===== config.mk =====
export PLATFORM = asap7
export DESIGN_NAME = muxn_stage
export DESIGN_NICKNAME = d
export VERILOG_FILES = /design/src/rtl/muxn_stage_pkg.sv /design/src/rtl/muxn.sv /design/src/rtl/muxn_stage.sv
export SDC_FILE = /design/constraint.sdc
export NUM_CORES = 1
export LEC_CHECK = 0
export ABC_AREA = 1
export BUFFER_PORTS_ARGS = -buffer_cell BUFx2_ASAP7_75t_R
export CORE_MARGIN = 2.5
export CORE_UTILIZATION = 59
export CORNER = BC
export CTS_CLUSTER_DIAMETER = 30
export CTS_CLUSTER_SIZE = 12
export DETAILED_ROUTE_END_ITERATION = 7
export GPL_ROUTABILITY_DRIVEN = 0
export PLACE_DENSITY_LB_ADDON = 0.25
export RECOVER_POWER = 25
export SYNTH_ARGS = -nofsm -noshare
export SYNTH_HDL_FRONTEND = slang
export SYNTH_HIERARCHICAL = 1
export SYNTH_MINIMUM_KEEP_SIZE = 0
export SYNTH_SLANG_ARGS = --single-unit

===== constraint.sdc =====
# times in ps, capacitances in fF
create_clock -name clk -period 410 [get_ports clk]
set_clock_uncertainty 15 [all_clocks]
set_input_delay 61.5 -clock clk [delete_from_list [all_inputs] [get_ports clk]]
set_output_delay 61.5 -clock clk [all_outputs]
set_load 2 [all_outputs]

===== src/rtl/muxn_stage_pkg.sv =====
// Shared constants and helpers for the registered N-way select stage.
package muxn_stage_pkg;

  localparam int DEFAULT_WIDTH = 32;
  localparam int DEFAULT_N     = 4;

  // Bit offset of channel k inside a packed bus of width-bit channels.
  function automatic int chan_lsb(input int k, input int width);
    return k * width;
  endfunction

endpackage


===== src/rtl/muxn.sv =====
// Combinational N-way channel selector.
// A select value that names no channel yields zero data and raises sel_bad.
module muxn
  import muxn_stage_pkg::*;
#(
  parameter int  WIDTH = DEFAULT_WIDTH,
  parameter int  N     = DEFAULT_N,
  localparam int SELW  = $clog2(N)
) (
  input  logic [N*WIDTH-1:0] in_data,
  input  logic [SELW-1:0]    sel,
  output logic [WIDTH-1:0]   out_data,
  output logic               sel_bad
);

  // Scan every channel; only an exact select match overrides the zero default.
  always_comb begin
    out_data = '0;
    sel_bad  = 1'b1;
    for (int k = 0; k < N; k++) begin
      if (sel == SELW'(k)) begin
        out_data = in_data[chan_lsb(k, WIDTH) +: WIDTH];
        sel_bad  = 1'b0;
      end
    end
  end

endmodule


===== src/rtl/muxn_stage.sv =====
// Registered N-way select stage with a two-entry (main + skid) buffer.
// in_ready is a flop equal to "skid empty", so upstream never sees a
// combinational path from out_ready.
module muxn_stage
  import muxn_stage_pkg::*;
#(
  parameter int  WIDTH = DEFAULT_WIDTH,
  parameter int  N     = DEFAULT_N,
  localparam int SELW  = $clog2(N)
) (
  input  logic               clk,
  input  logic               reset,
  input  logic [N*WIDTH-1:0] in_data,
  input  logic [SELW-1:0]    sel,
  input  logic               in_valid,
  output logic               in_ready,
  input  logic               flush,
  output logic [WIDTH-1:0]   out_data,
  output logic               out_valid,
  input  logic               out_ready,
  output logic               sel_err
);

  logic [WIDTH-1:0] mux_data;
  logic             mux_bad;

  logic [WIDTH-1:0] main_data, main_data_n;
  logic             main_valid, main_valid_n;
  logic [WIDTH-1:0] skid_data, skid_data_n;
  logic             skid_valid, skid_valid_n;
  logic             in_ready_q;
  logic             sel_err_q;

  logic accept;
  logic consume;

  muxn #(
    .WIDTH (WIDTH),
    .N     (N)
  ) u_muxn (
    .in_data  (in_data),
    .sel      (sel),
    .out_data (mux_data),
    .sel_bad  (mux_bad)
  );

  assign accept  = in_valid && in_ready_q && !flush;
  assign consume = main_valid && out_ready;

  // Next buffer contents: flush wins, then consume (skid refills main), then accept.
  always_comb begin
    main_valid_n = main_valid;
    main_data_n  = main_data;
    skid_valid_n = skid_valid;
    skid_data_n  = skid_data;
    if (flush) begin
      main_valid_n = 1'b0;
      skid_valid_n = 1'b0;
    end else if (consume) begin
      if (skid_valid) begin
        main_data_n  = skid_data;
        skid_valid_n = 1'b0;
      end else if (accept) begin
        main_data_n = mux_data;
      end else begin
        main_valid_n = 1'b0;
      end
    end else if (accept) begin
      if (main_valid) begin
        skid_data_n  = mux_data;
        skid_valid_n = 1'b1;
      end else begin
        main_data_n  = mux_data;
        main_valid_n = 1'b1;
      end
    end
  end

  // State registers; reset clears both entries and holds in_ready low.
  always_ff @(posedge clk) begin
    if (reset) begin
      main_valid <= 1'b0;
      main_data  <= '0;
      skid_valid <= 1'b0;
      skid_data  <= '0;
      in_ready_q <= 1'b0;
      sel_err_q  <= 1'b0;
    end else begin
      main_valid <= main_valid_n;
      main_data  <= main_data_n;
      skid_valid <= skid_valid_n;
      skid_data  <= skid_data_n;
      in_ready_q <= !skid_valid_n;
      sel_err_q  <= accept && mux_bad;
    end
  end

  assign in_ready  = in_ready_q;
  assign out_data  = main_data;
  assign out_valid = main_valid;
  assign sel_err   = sel_err_q;

endmodule


Yosys cells after proc, flatten, opt, wreduce, memory -nomap -nowiden. Index checks and enable logic that the tools add are counted.

Bits in registers: 68. Output and inout port bits: 35.

Bitwise logic cells: 2. Equal/unequal tests: 6. Multiplexer cells: 21. Reduce and logical (&&, ||, !) cells: 13.

Operators by type and width (count): 32-bit two-way mux (9); 1-bit two-way mux (12); 4-bit AND reduction (2); 2-bit == test, second input constant (2); 1-bit logical AND (4); 2-bit inequality test, second input constant (2); 2-bit nonzero test (2); 3-bit AND reduction (1); 2-bit by 1-bit == test with 1-bit output, second input constant (1); 1-bit zero test (2); 2-bit zero test (1); 2-bit by 1-bit inequality test with 1-bit output, second input constant (1); 1-bit NOT (2); 2-bit OR reduction (1).

Logic depth before layout (Yosys ltp). Gate-level depths: netlist of the first run.

Depth in word-level cells: 8. Depth in mapped cells: 10. Gate-level depth less buffers: 9.

By module. The synthesis of the first run kept the hierarchy.

By module, submodules not included: muxn_stage (sequential area each 19.829 µm², cells an instance 380, times used 1, area an instance 50.666 µm²); muxn (sequential area each 0.000 µm², cells an instance 346, times used 1, area an instance 31.187 µm²).

Least setup slack after synthesis of the first run. Ideal clock, no wire load.

Path kind: input -> register. Start point: input port out_ready. End point: register main_data[0], in the netlist out_data[0]. Arrival time: 172.0 ps. Setup slack: 207.6 ps. Required time: 379.6 ps. Path buffers: 2. Setup time: 15.4 ps. Cell stages on the path: 7. Cell sequence: BUFx3 NAND2x2 NOR2x1 OAI21x1 BUFx6f NOR2x1 NOR2x1.

Longest elaborated chain between the ends: 3. Elaborated cells on any way between the ends: 5. Classes of those cells: eq/ne (1); mux (1); reduce/logical (3).

Ends and longest elaborated chain: from (decl) (RTL line muxn_stage.sv:20) `input logic out_ready,`; 1-bit logical AND * (RTL line muxn_stage.sv:48) `assign consume = main_valid && out_ready;`; 2-bit by 1-bit inequality test with 1-bit output (no source line) or 2-bit nonzero test (tied branches); 4-bit AND reduction (no source line); to (signal assigned) (RTL line muxn_stage.sv:90) `main_data <= main_data_n;`; to (decl) (RTL line muxn_stage.sv:27) `logic [WIDTH-1:0] main_data, main_data_n;`.

Every way passes the cells marked *; elsewhere a longest branch is shown, timed or not. A chain may end at the register's enable or synchronous reset.

Worst setup path in the final report of the first run.
Start point: register skid_valid. End point: register main_data[12], in the netlist out_data[12].

Longest elaborated chain between the ends: 2. Elaborated cells on any way between the ends: 4. Classes of those cells: mux (2); reduce/logical (2).

Ends and longest elaborated chain: from (decl) (RTL line muxn_stage.sv:30) `logic skid_valid, skid_valid_n;`; from (signal assigned) (RTL line muxn_stage.sv:91) `skid_valid <= skid_valid_n;`; 2-bit nonzero test (no source line) or 32-bit two-way mux (tied branches); 4-bit AND reduction (no source line) or 32-bit two-way mux (tied branches).

Parallel ways exist; a longest one is shown, timed or not.

==> results of run 1 <==
==> cell type report <==
cell class,count,area (sq um)
inverter,138,6.12
timing repair buffer,178,13.3
tap,84,2.45
clock buffer,16,1.72
multi-input combinational,467,50.5
tie,1,0.0437
fill,729,38.9
sequential,68,19.8
==> layer usage <==
layer	GRT usage	share of wire
M2	0.159	0.35
M3	0.121	0.38
M4	0.0632	0.18
M5	0.0523	0.092
M6	0	0
M7	0	0
==> worst max-delay path by stage <==
stage	cells after the start	slack [ps]	end
6_report	7	129	out_data[12]
5_1_grt	7	120	out_data[12]
3_5_place_dp	6	116	out_data[24]
4_1_cts	7	130	out_data[7]
3_3_place_gp	6	120	out_data[17]
2_1_floorplan	7	208	out_data[0]
==> critical path: cells and delay by family, from the launching register on <==
family,cells,cell delay [ps]
and+or+nand+nor,2,20
DFF,1,47
buffers and inverters,3,116
AOI/OAI and AO/OA,2,61
==> synthesized netlist by cell type (2+ instances only) <==
| cell | instances | area, sq um |
|---|---|---|
| BUFx2 | 19 | 1.39 |
| INVx1 | 135 | 5.90 |
| BUFx6f | 15 | 2.19 |
| NAND2x1 | 27 | 2.36 |
| DFFHQNx1 | 68 | 19.8 |
| AOI21x1 | 35 | 4.08 |
| NOR3x1 | 33 | 5.29 |
| BUFx3 | 7 | 0.612 |
| INVx2 | 2 | 0.117 |
| NOR2x2 | 8 | 1.17 |
| NAND2x2 | 11 | 1.60 |
| AND3x1 | 26 | 2.27 |
| AND3x4 | 8 | 1.63 |
| OAI21x1 | 130 | 15.2 |
| BUFx4f | 9 | 1.05 |
| NOR2x1 | 186 | 16.3 |
==> power by group through the flow <==
| stage | logic (mW) | clock network (mW) | registers, mW |
|---|---|---|---|
| after global routing | 0.192 | 0.191 | 0.258 |
| after global placement | 0.181 | 0 | 0.267 |
| final | 0.182 | 0.181 | 0.258 |
| after CTS | 0.184 | 0.182 | 0.258 |
| after detailed placement | 0.183 | 0 | 0.267 |
| after floorplan | 0.144 | 0 | 0.267 |
==> logic make-up (layout without fill, tap and decap cells) <==
family          count (synthesis)  count (layout)  synth area share
compound gates                166             166             0.237
buf+inv                       190             332             0.141
flops                          68              68             0.242
other cells                     1               1          0.000534
simple gates                  301             301             0.379
==> layout by cell type (no fill, tap or decap) <==
cell / n
NOR2x1: 186
BUFx2: 172
INVx1: 134
OAI21x1: 130
DFFHQNx1: 68
AOI21x1: 35
NOR3x1: 33
NAND2x1: 26
AND3x1: 26
NAND2x2: 12
BUFx4: 9
AND3x4: 8
NOR2x2: 8
BUFx3: 5
BUFx6f: 4
INVx2: 3
BUFx4f: 3
INVx4: 1
NAND3x2: 1
NAND3x1: 1
OA211x2: 1
BUFx12: 1
TIELOx1: 1
==> registers in the layout, indices dropped and copies added, names as in the netlist <==
signal	count
in_ready	1
out_data	32
out_valid	1
sel_err	1
skid_data	32
skid_valid	1
==> stage by stage <==
step | worst slack [ps] | util
floorplan | 208 | -
global placement | 120 | 0.694
global route | 120 | 0.707
detailed placement | 116 | 0.694
finish | 129 | 0.707
CTS | 130 | 0.707
==> reports/results.ini, run 1 <==
[run_status]
outcome=finished, final reports clean

[drt]
drt_pass1_iterations=4
wirelength_mm=1.82
dr_wl_m3_um=691
drcViolationCount=0
wl_m2_um=635
routed_via_density=6.13
wl_m4_um=329
first_iter_violations=159
vias=5835
postRouteAntennaNets=0
routedWlPerCell_um=1.92

[clocking]
post-cts-setup-buffers=0
h-tree-depth=3
clockBufferDepth=2
clk_pin_slew_ps=16
insertion_delay_ps=46
cts_root_buffer=BUFx4
cts_inserted_buffers=9
cts_resized=0
cts_tree=built
clock-sinks=68
ctsHoldBuffers=0

[worst_setup_path]
path_class=register to register
crit_chain=BUFx3 > INVx2 > NAND3x2 > AOI21x1 > BUFx3 > OAI21x1 > NOR2x1
reg2reg_depth=7
cpMaxStageDelayCell=AOI21x1
r2r_end=out_data[12]
crit_top_cell=BUFx3
crit_start=skid_valid
start_kind=register
path_max_fanout=33
ff2ff_setup_slack_ps=129
r2r_start=skid_valid
worstSetupEndpointType=register
crit_arrival_ps=303
critPathRequiredTime_ps=432
slowest_delay_ps=47

[yosys]
synth_async_sr_flop_share=0
yosysSeqAreaShare=0.242
ys.flop_type=DFFHQNx1
syn_area_sq_um=81.9
avgSynthCellArea_sq_um=0.113
ys_warn_count=33
synth_nets=861
synth.distinct_cells=23
yosys_register_bits=68
synth_cells=726

[finish]
drive_gt1_frac=0.263
areaGrowthSynthToFinish_pct=14.8
layout.nets=998
antenna_cells=0
stdcell_count=952
design_area_sq_um=94.0

[power]
intPower_mw=0.425
peakVddDrop_uv=2700
pwr-share-comb=0.294
swShare=0.316
finalPower_mw=0.621
p_sw_mw=0.196
clockPowerShare=0.291
power_density_nw_per_um2=6610
p_leak_nw=51.9
seq_power_share=0.415

[floorplanning]
die_area_sq_um=282
dieWidth_um=16.8
design.core.area_sq_um=133
io-pin-count=170
fp.dieH_um=16.8
start_util=0.616
rows=42

[sta]
min_period_ps=281
hold_slack_ps=6.90
rsz0062_at_grt=no
clock.fmax_mhz=3560
period_share=0.686
tightest_slew_ps=245
setup_tns_ps=0
setup_viol=0
slew_headroom=0.235
maxSlewViolCount=0
hold_violations=0

[place]
dpl.cell_count=936
post-dp-hpwl_mm=1.53
place_area_sq_um=92.3
io_buffers=169

[run]
cap_violations=0

[global_routing]
grt_pass1_vias=5701
grt_pass1_wl_mm=2.84
grt_usage=0.0788
grt_max_degree=65
gr-total-overflow=0

[worst_hold_path]
hold_end=in_ready
min_from=reset
hold_depth=2
hp-class=input port to register

No activity file was read; power rests on OpenSTA's default activity.
==> run 2: changes to the inputs <==
--- a/config.mk
+++ b/config.mk
@@ -5,10 +5,10 @@
 export SDC_FILE = /design/constraint.sdc
 export NUM_CORES = 1
 export LEC_CHECK = 0
-export ABC_AREA = 1
+export ABC_AREA = 0
 export BUFFER_PORTS_ARGS = -buffer_cell BUFx2_ASAP7_75t_R
 export CORE_MARGIN = 2.5
-export CORE_UTILIZATION = 59
+export CORE_UTILIZATION = 48
 export CORNER = BC
 export CTS_CLUSTER_DIAMETER = 30
 export CTS_CLUSTER_SIZE = 12
==> constraint.sdc (replaced) <==
# times in ps, capacitances in fF
create_clock -name clk -period 230 [get_ports clk]
set_clock_uncertainty 15 [all_clocks]
set_input_delay 34.5 -clock clk [delete_from_list [all_inputs] [get_ports clk]]
set_output_delay 34.5 -clock clk [all_outputs]
set_load 2 [all_outputs]
==> run 2 against run 1 <==
Effect of this change: hold slack got worse by 4.9 ps; critical path depth is 3 lower; via count decreased by 7.1%; first-iteration DRC count fell by 26%; cell count fell by 13%; synthesized cell count is 19% lower; worst setup slack got worse by 100 ps; register-to-register slack got worse by 100 ps; flip-flop and latch count stayed put; global-route usage decreased by 0.29 points; critical endpoint is now skid_data[18]; largest power group unchanged.
==> reports/results.ini, run 2 <==
[run_status]
outcome=finished, final reports clean

[global_routing]
grt_pass1_wl_mm=2.75  ; -3.3%
grt_usage=0.0759  ; -0.00289
gr-total-overflow=0  ; unchanged
grt_max_degree=45  ; -31%
grt_pass1_vias=5096  ; -11%

[drt]
drcViolationCount=0  ; unchanged
wirelength_mm=1.81  ; -0.88%
postRouteAntennaNets=0  ; unchanged
first_iter_violations=117  ; -26%
routed_via_density=6.53  ; +6.6%
drt_pass1_iterations=4  ; unchanged
routedWlPerCell_um=2.18  ; +14%
vias=5423  ; -7.1%

[finish]
fillers=779  ; +6.9%
layout.nets=875  ; -12%
layout_common_cells=BUFx2, NAND2x1, INVx1
final_core_util=0.592  ; -0.116
antenna_cells=0  ; unchanged
drive_gt1_frac=0.503  ; +0.240
areaGrowthSynthToFinish_pct=19.2
layout_commonest_cell=BUFx2

[worst_hold_path]
hp-class=input port to register
min_from=flush
hold_end=out_valid
hold_depth=4  ; +2

[yosys]
avgSynthCellArea_sq_um=0.116  ; +2.8%
synth.most_common_cell=NAND2x1
synth_cells=588  ; -19%
synth_top_cells_by_count=NAND2x1, INVx1, OA211x2
syn_area_sq_um=68.1  ; -17%
netlist_top_cells_area=DFFHQNx1, NAND2x1, OA211x2
yosys_register_bits=68  ; unchanged
synth_async_sr_flop_share=0  ; unchanged
synth_top_area_share=0.291  ; +0.0487
ys.flop_type=DFFHQNx1
ys_warn_count=33  ; unchanged
synth_nets=723  ; -16%
synth.distinct_cells=26  ; +13%
yosys.area.top_type=DFFHQNx1
yosysSeqAreaShare=0.291  ; +0.0487

[worst_setup_path]
reg2reg_depth=4  ; -3
ff2ff_setup_slack_ps=26  ; -103 ps
crit_arrival_ps=227  ; -76 ps
r2r_start=out_valid
start_kind=register
slowest_delay_ps=47  ; about the same
r2r_end=skid_data[18]
worstSetupEndpointType=register
path_max_fanout=44  ; +33%
crit_chain=OR5x2 > BUFx6f > NAND2x1 > OA211x2
critPathRequiredTime_ps=253  ; -179 ps
cpMaxStageDelayCell=DFFHQNx1
path_class=register to register
worst-path-buf-inv=1  ; -2
crit_family=simple AND/OR/NAND/NOR gates

[clocking]
h-tree-depth=3  ; unchanged
clk_pin_slew_ps=16  ; about the same
clockBufferDepth=2  ; unchanged
clock-sinks=68  ; unchanged
post-cts-setup-buffers=0  ; unchanged
insertion_delay_ps=46  ; about the same
cts_root_buffer=BUFx4
cts_tree=built
cts_resized=0  ; unchanged
cts_inserted_buffers=9  ; unchanged

[floorplanning]
dieWidth_um=16.9  ; +0.82%
rows=43  ; +2.4%
start_util=0.496  ; -0.120
die_area_sq_um=286  ; +1.6%
fp.dieH_um=16.9  ; +0.82%
design.core.area_sq_um=137  ; +3.3%
io-pin-count=170  ; unchanged

[sta]
clock.fmax_mhz=4900  ; +38%
tightest_slew_ps=99.8  ; -145 ps
maxSlewViolCount=0  ; unchanged
slew_headroom=0.688  ; +0.453
hold_violations=0  ; unchanged
setup_tns_ps=0  ; unchanged
setup_slack_ps=26.0  ; -103 ps
period_share=0.887  ; +0.201
setup_viol=0  ; unchanged
min_period_ps=204  ; -77.2 ps
rsz0062_at_grt=no

[power]
intPower_mw=0.769  ; +81%
pwr-share-comb=0.249  ; -0.045
seq_power_share=0.444  ; +0.029
finalPower_mw=1.05  ; +70%
p_leak_nw=53.5  ; +3.1%
swShare=0.270  ; -0.0462
p_sw_mw=0.284  ; +45%
peakVddDrop_uv=4880  ; +81%
clockPowerShare=0.307  ; +0.016
power_density_nw_per_um2=13000  ; +96%

[place]
pre_cts_ws_ps=7.46  ; -108 ps
io_buffers=169  ; unchanged
post-dp-hpwl_mm=1.46  ; -4.3%

[run]
cap_violations=0  ; unchanged

==> run 2: kinds of logic after synthesis <==
logic type,after synthesis,synth area share
flip-flops,68,0.291
other,1,0.000642
buffers and inverters,153,0.153
AO/OA/AOI/OAI,134,0.228
AND/OR/NAND/NOR,232,0.327
==> run 2: stage by stage <==
stage,hold slack [ps],area [sq um],cells
after floorplan,15.5,68.1,588
after global placement,33.2,79.4,813
after detailed placement,33.5,79.4,813
after CTS,1.78,81.2,830
after global routing,1.94,81.2,830
final,1.99,81.2,830
==> run 2: area by class of cell <==
cell class | instances | area, sq um | area share
flip-flops and latches | 68 | 19.8 | 0.244
clock buffers | 15 | 1.69 | 0.0208
tie cells | 1 | 0.0437 | 0.000539
well taps | 86 | 2.51 | 0.0309
multi-input cells | 366 | 37.9 | 0.466
repair buffers | 189 | 14.6 | 0.180
inverters | 105 | 4.64 | 0.0571
==> run 2: what timing repair did <==
action                     CTS  global route
hold endpoints to repair     3             0
setup endpoints to repair    0             0
hold buffers                 2             0
==> run 2: power groups by stage <==
stage	clock network, mW	logic (mW)	registers (mW)
floorplan	0	0.192	0.483
global placement	0	0.262	0.483
detailed placement	0	0.263	0.484
CTS	0.325	0.264	0.468
global route	0.337	0.276	0.468
finish	0.323	0.262	0.468
==> run 2: worst max path at each step <==
stage,start,endpoint,slack [ps],cells after the start
finish,out_valid,skid_data[18],26,4
global route,out_valid,out_data[11],26,4
CTS,out_valid,out_data[11],36,4
detailed placement,sel[1],out_data[15],7,6
global placement,sel[1],out_data[15],9,6
floorplan,out_valid,out_data[10],58,6
==> run 2: metal layers <==
layer	global-route usage	up-vias	routed length [um]	part of all wire
M1	-	2220	-	-
M2	0.158	2720	649	0.36
M3	0.115	383	660	0.37
M4	0.0724	100	375	0.21
M5	0.0345	0	123	0.068
M6	0	0	0	0
M7	0	-	0	0
==> run 2: tightest hold or removal path: cells and delay by family <==
kind / cells / cell delay, ps
buffers and inverters: 3 / 29
AND/OR/NAND/NOR: 1 / 11
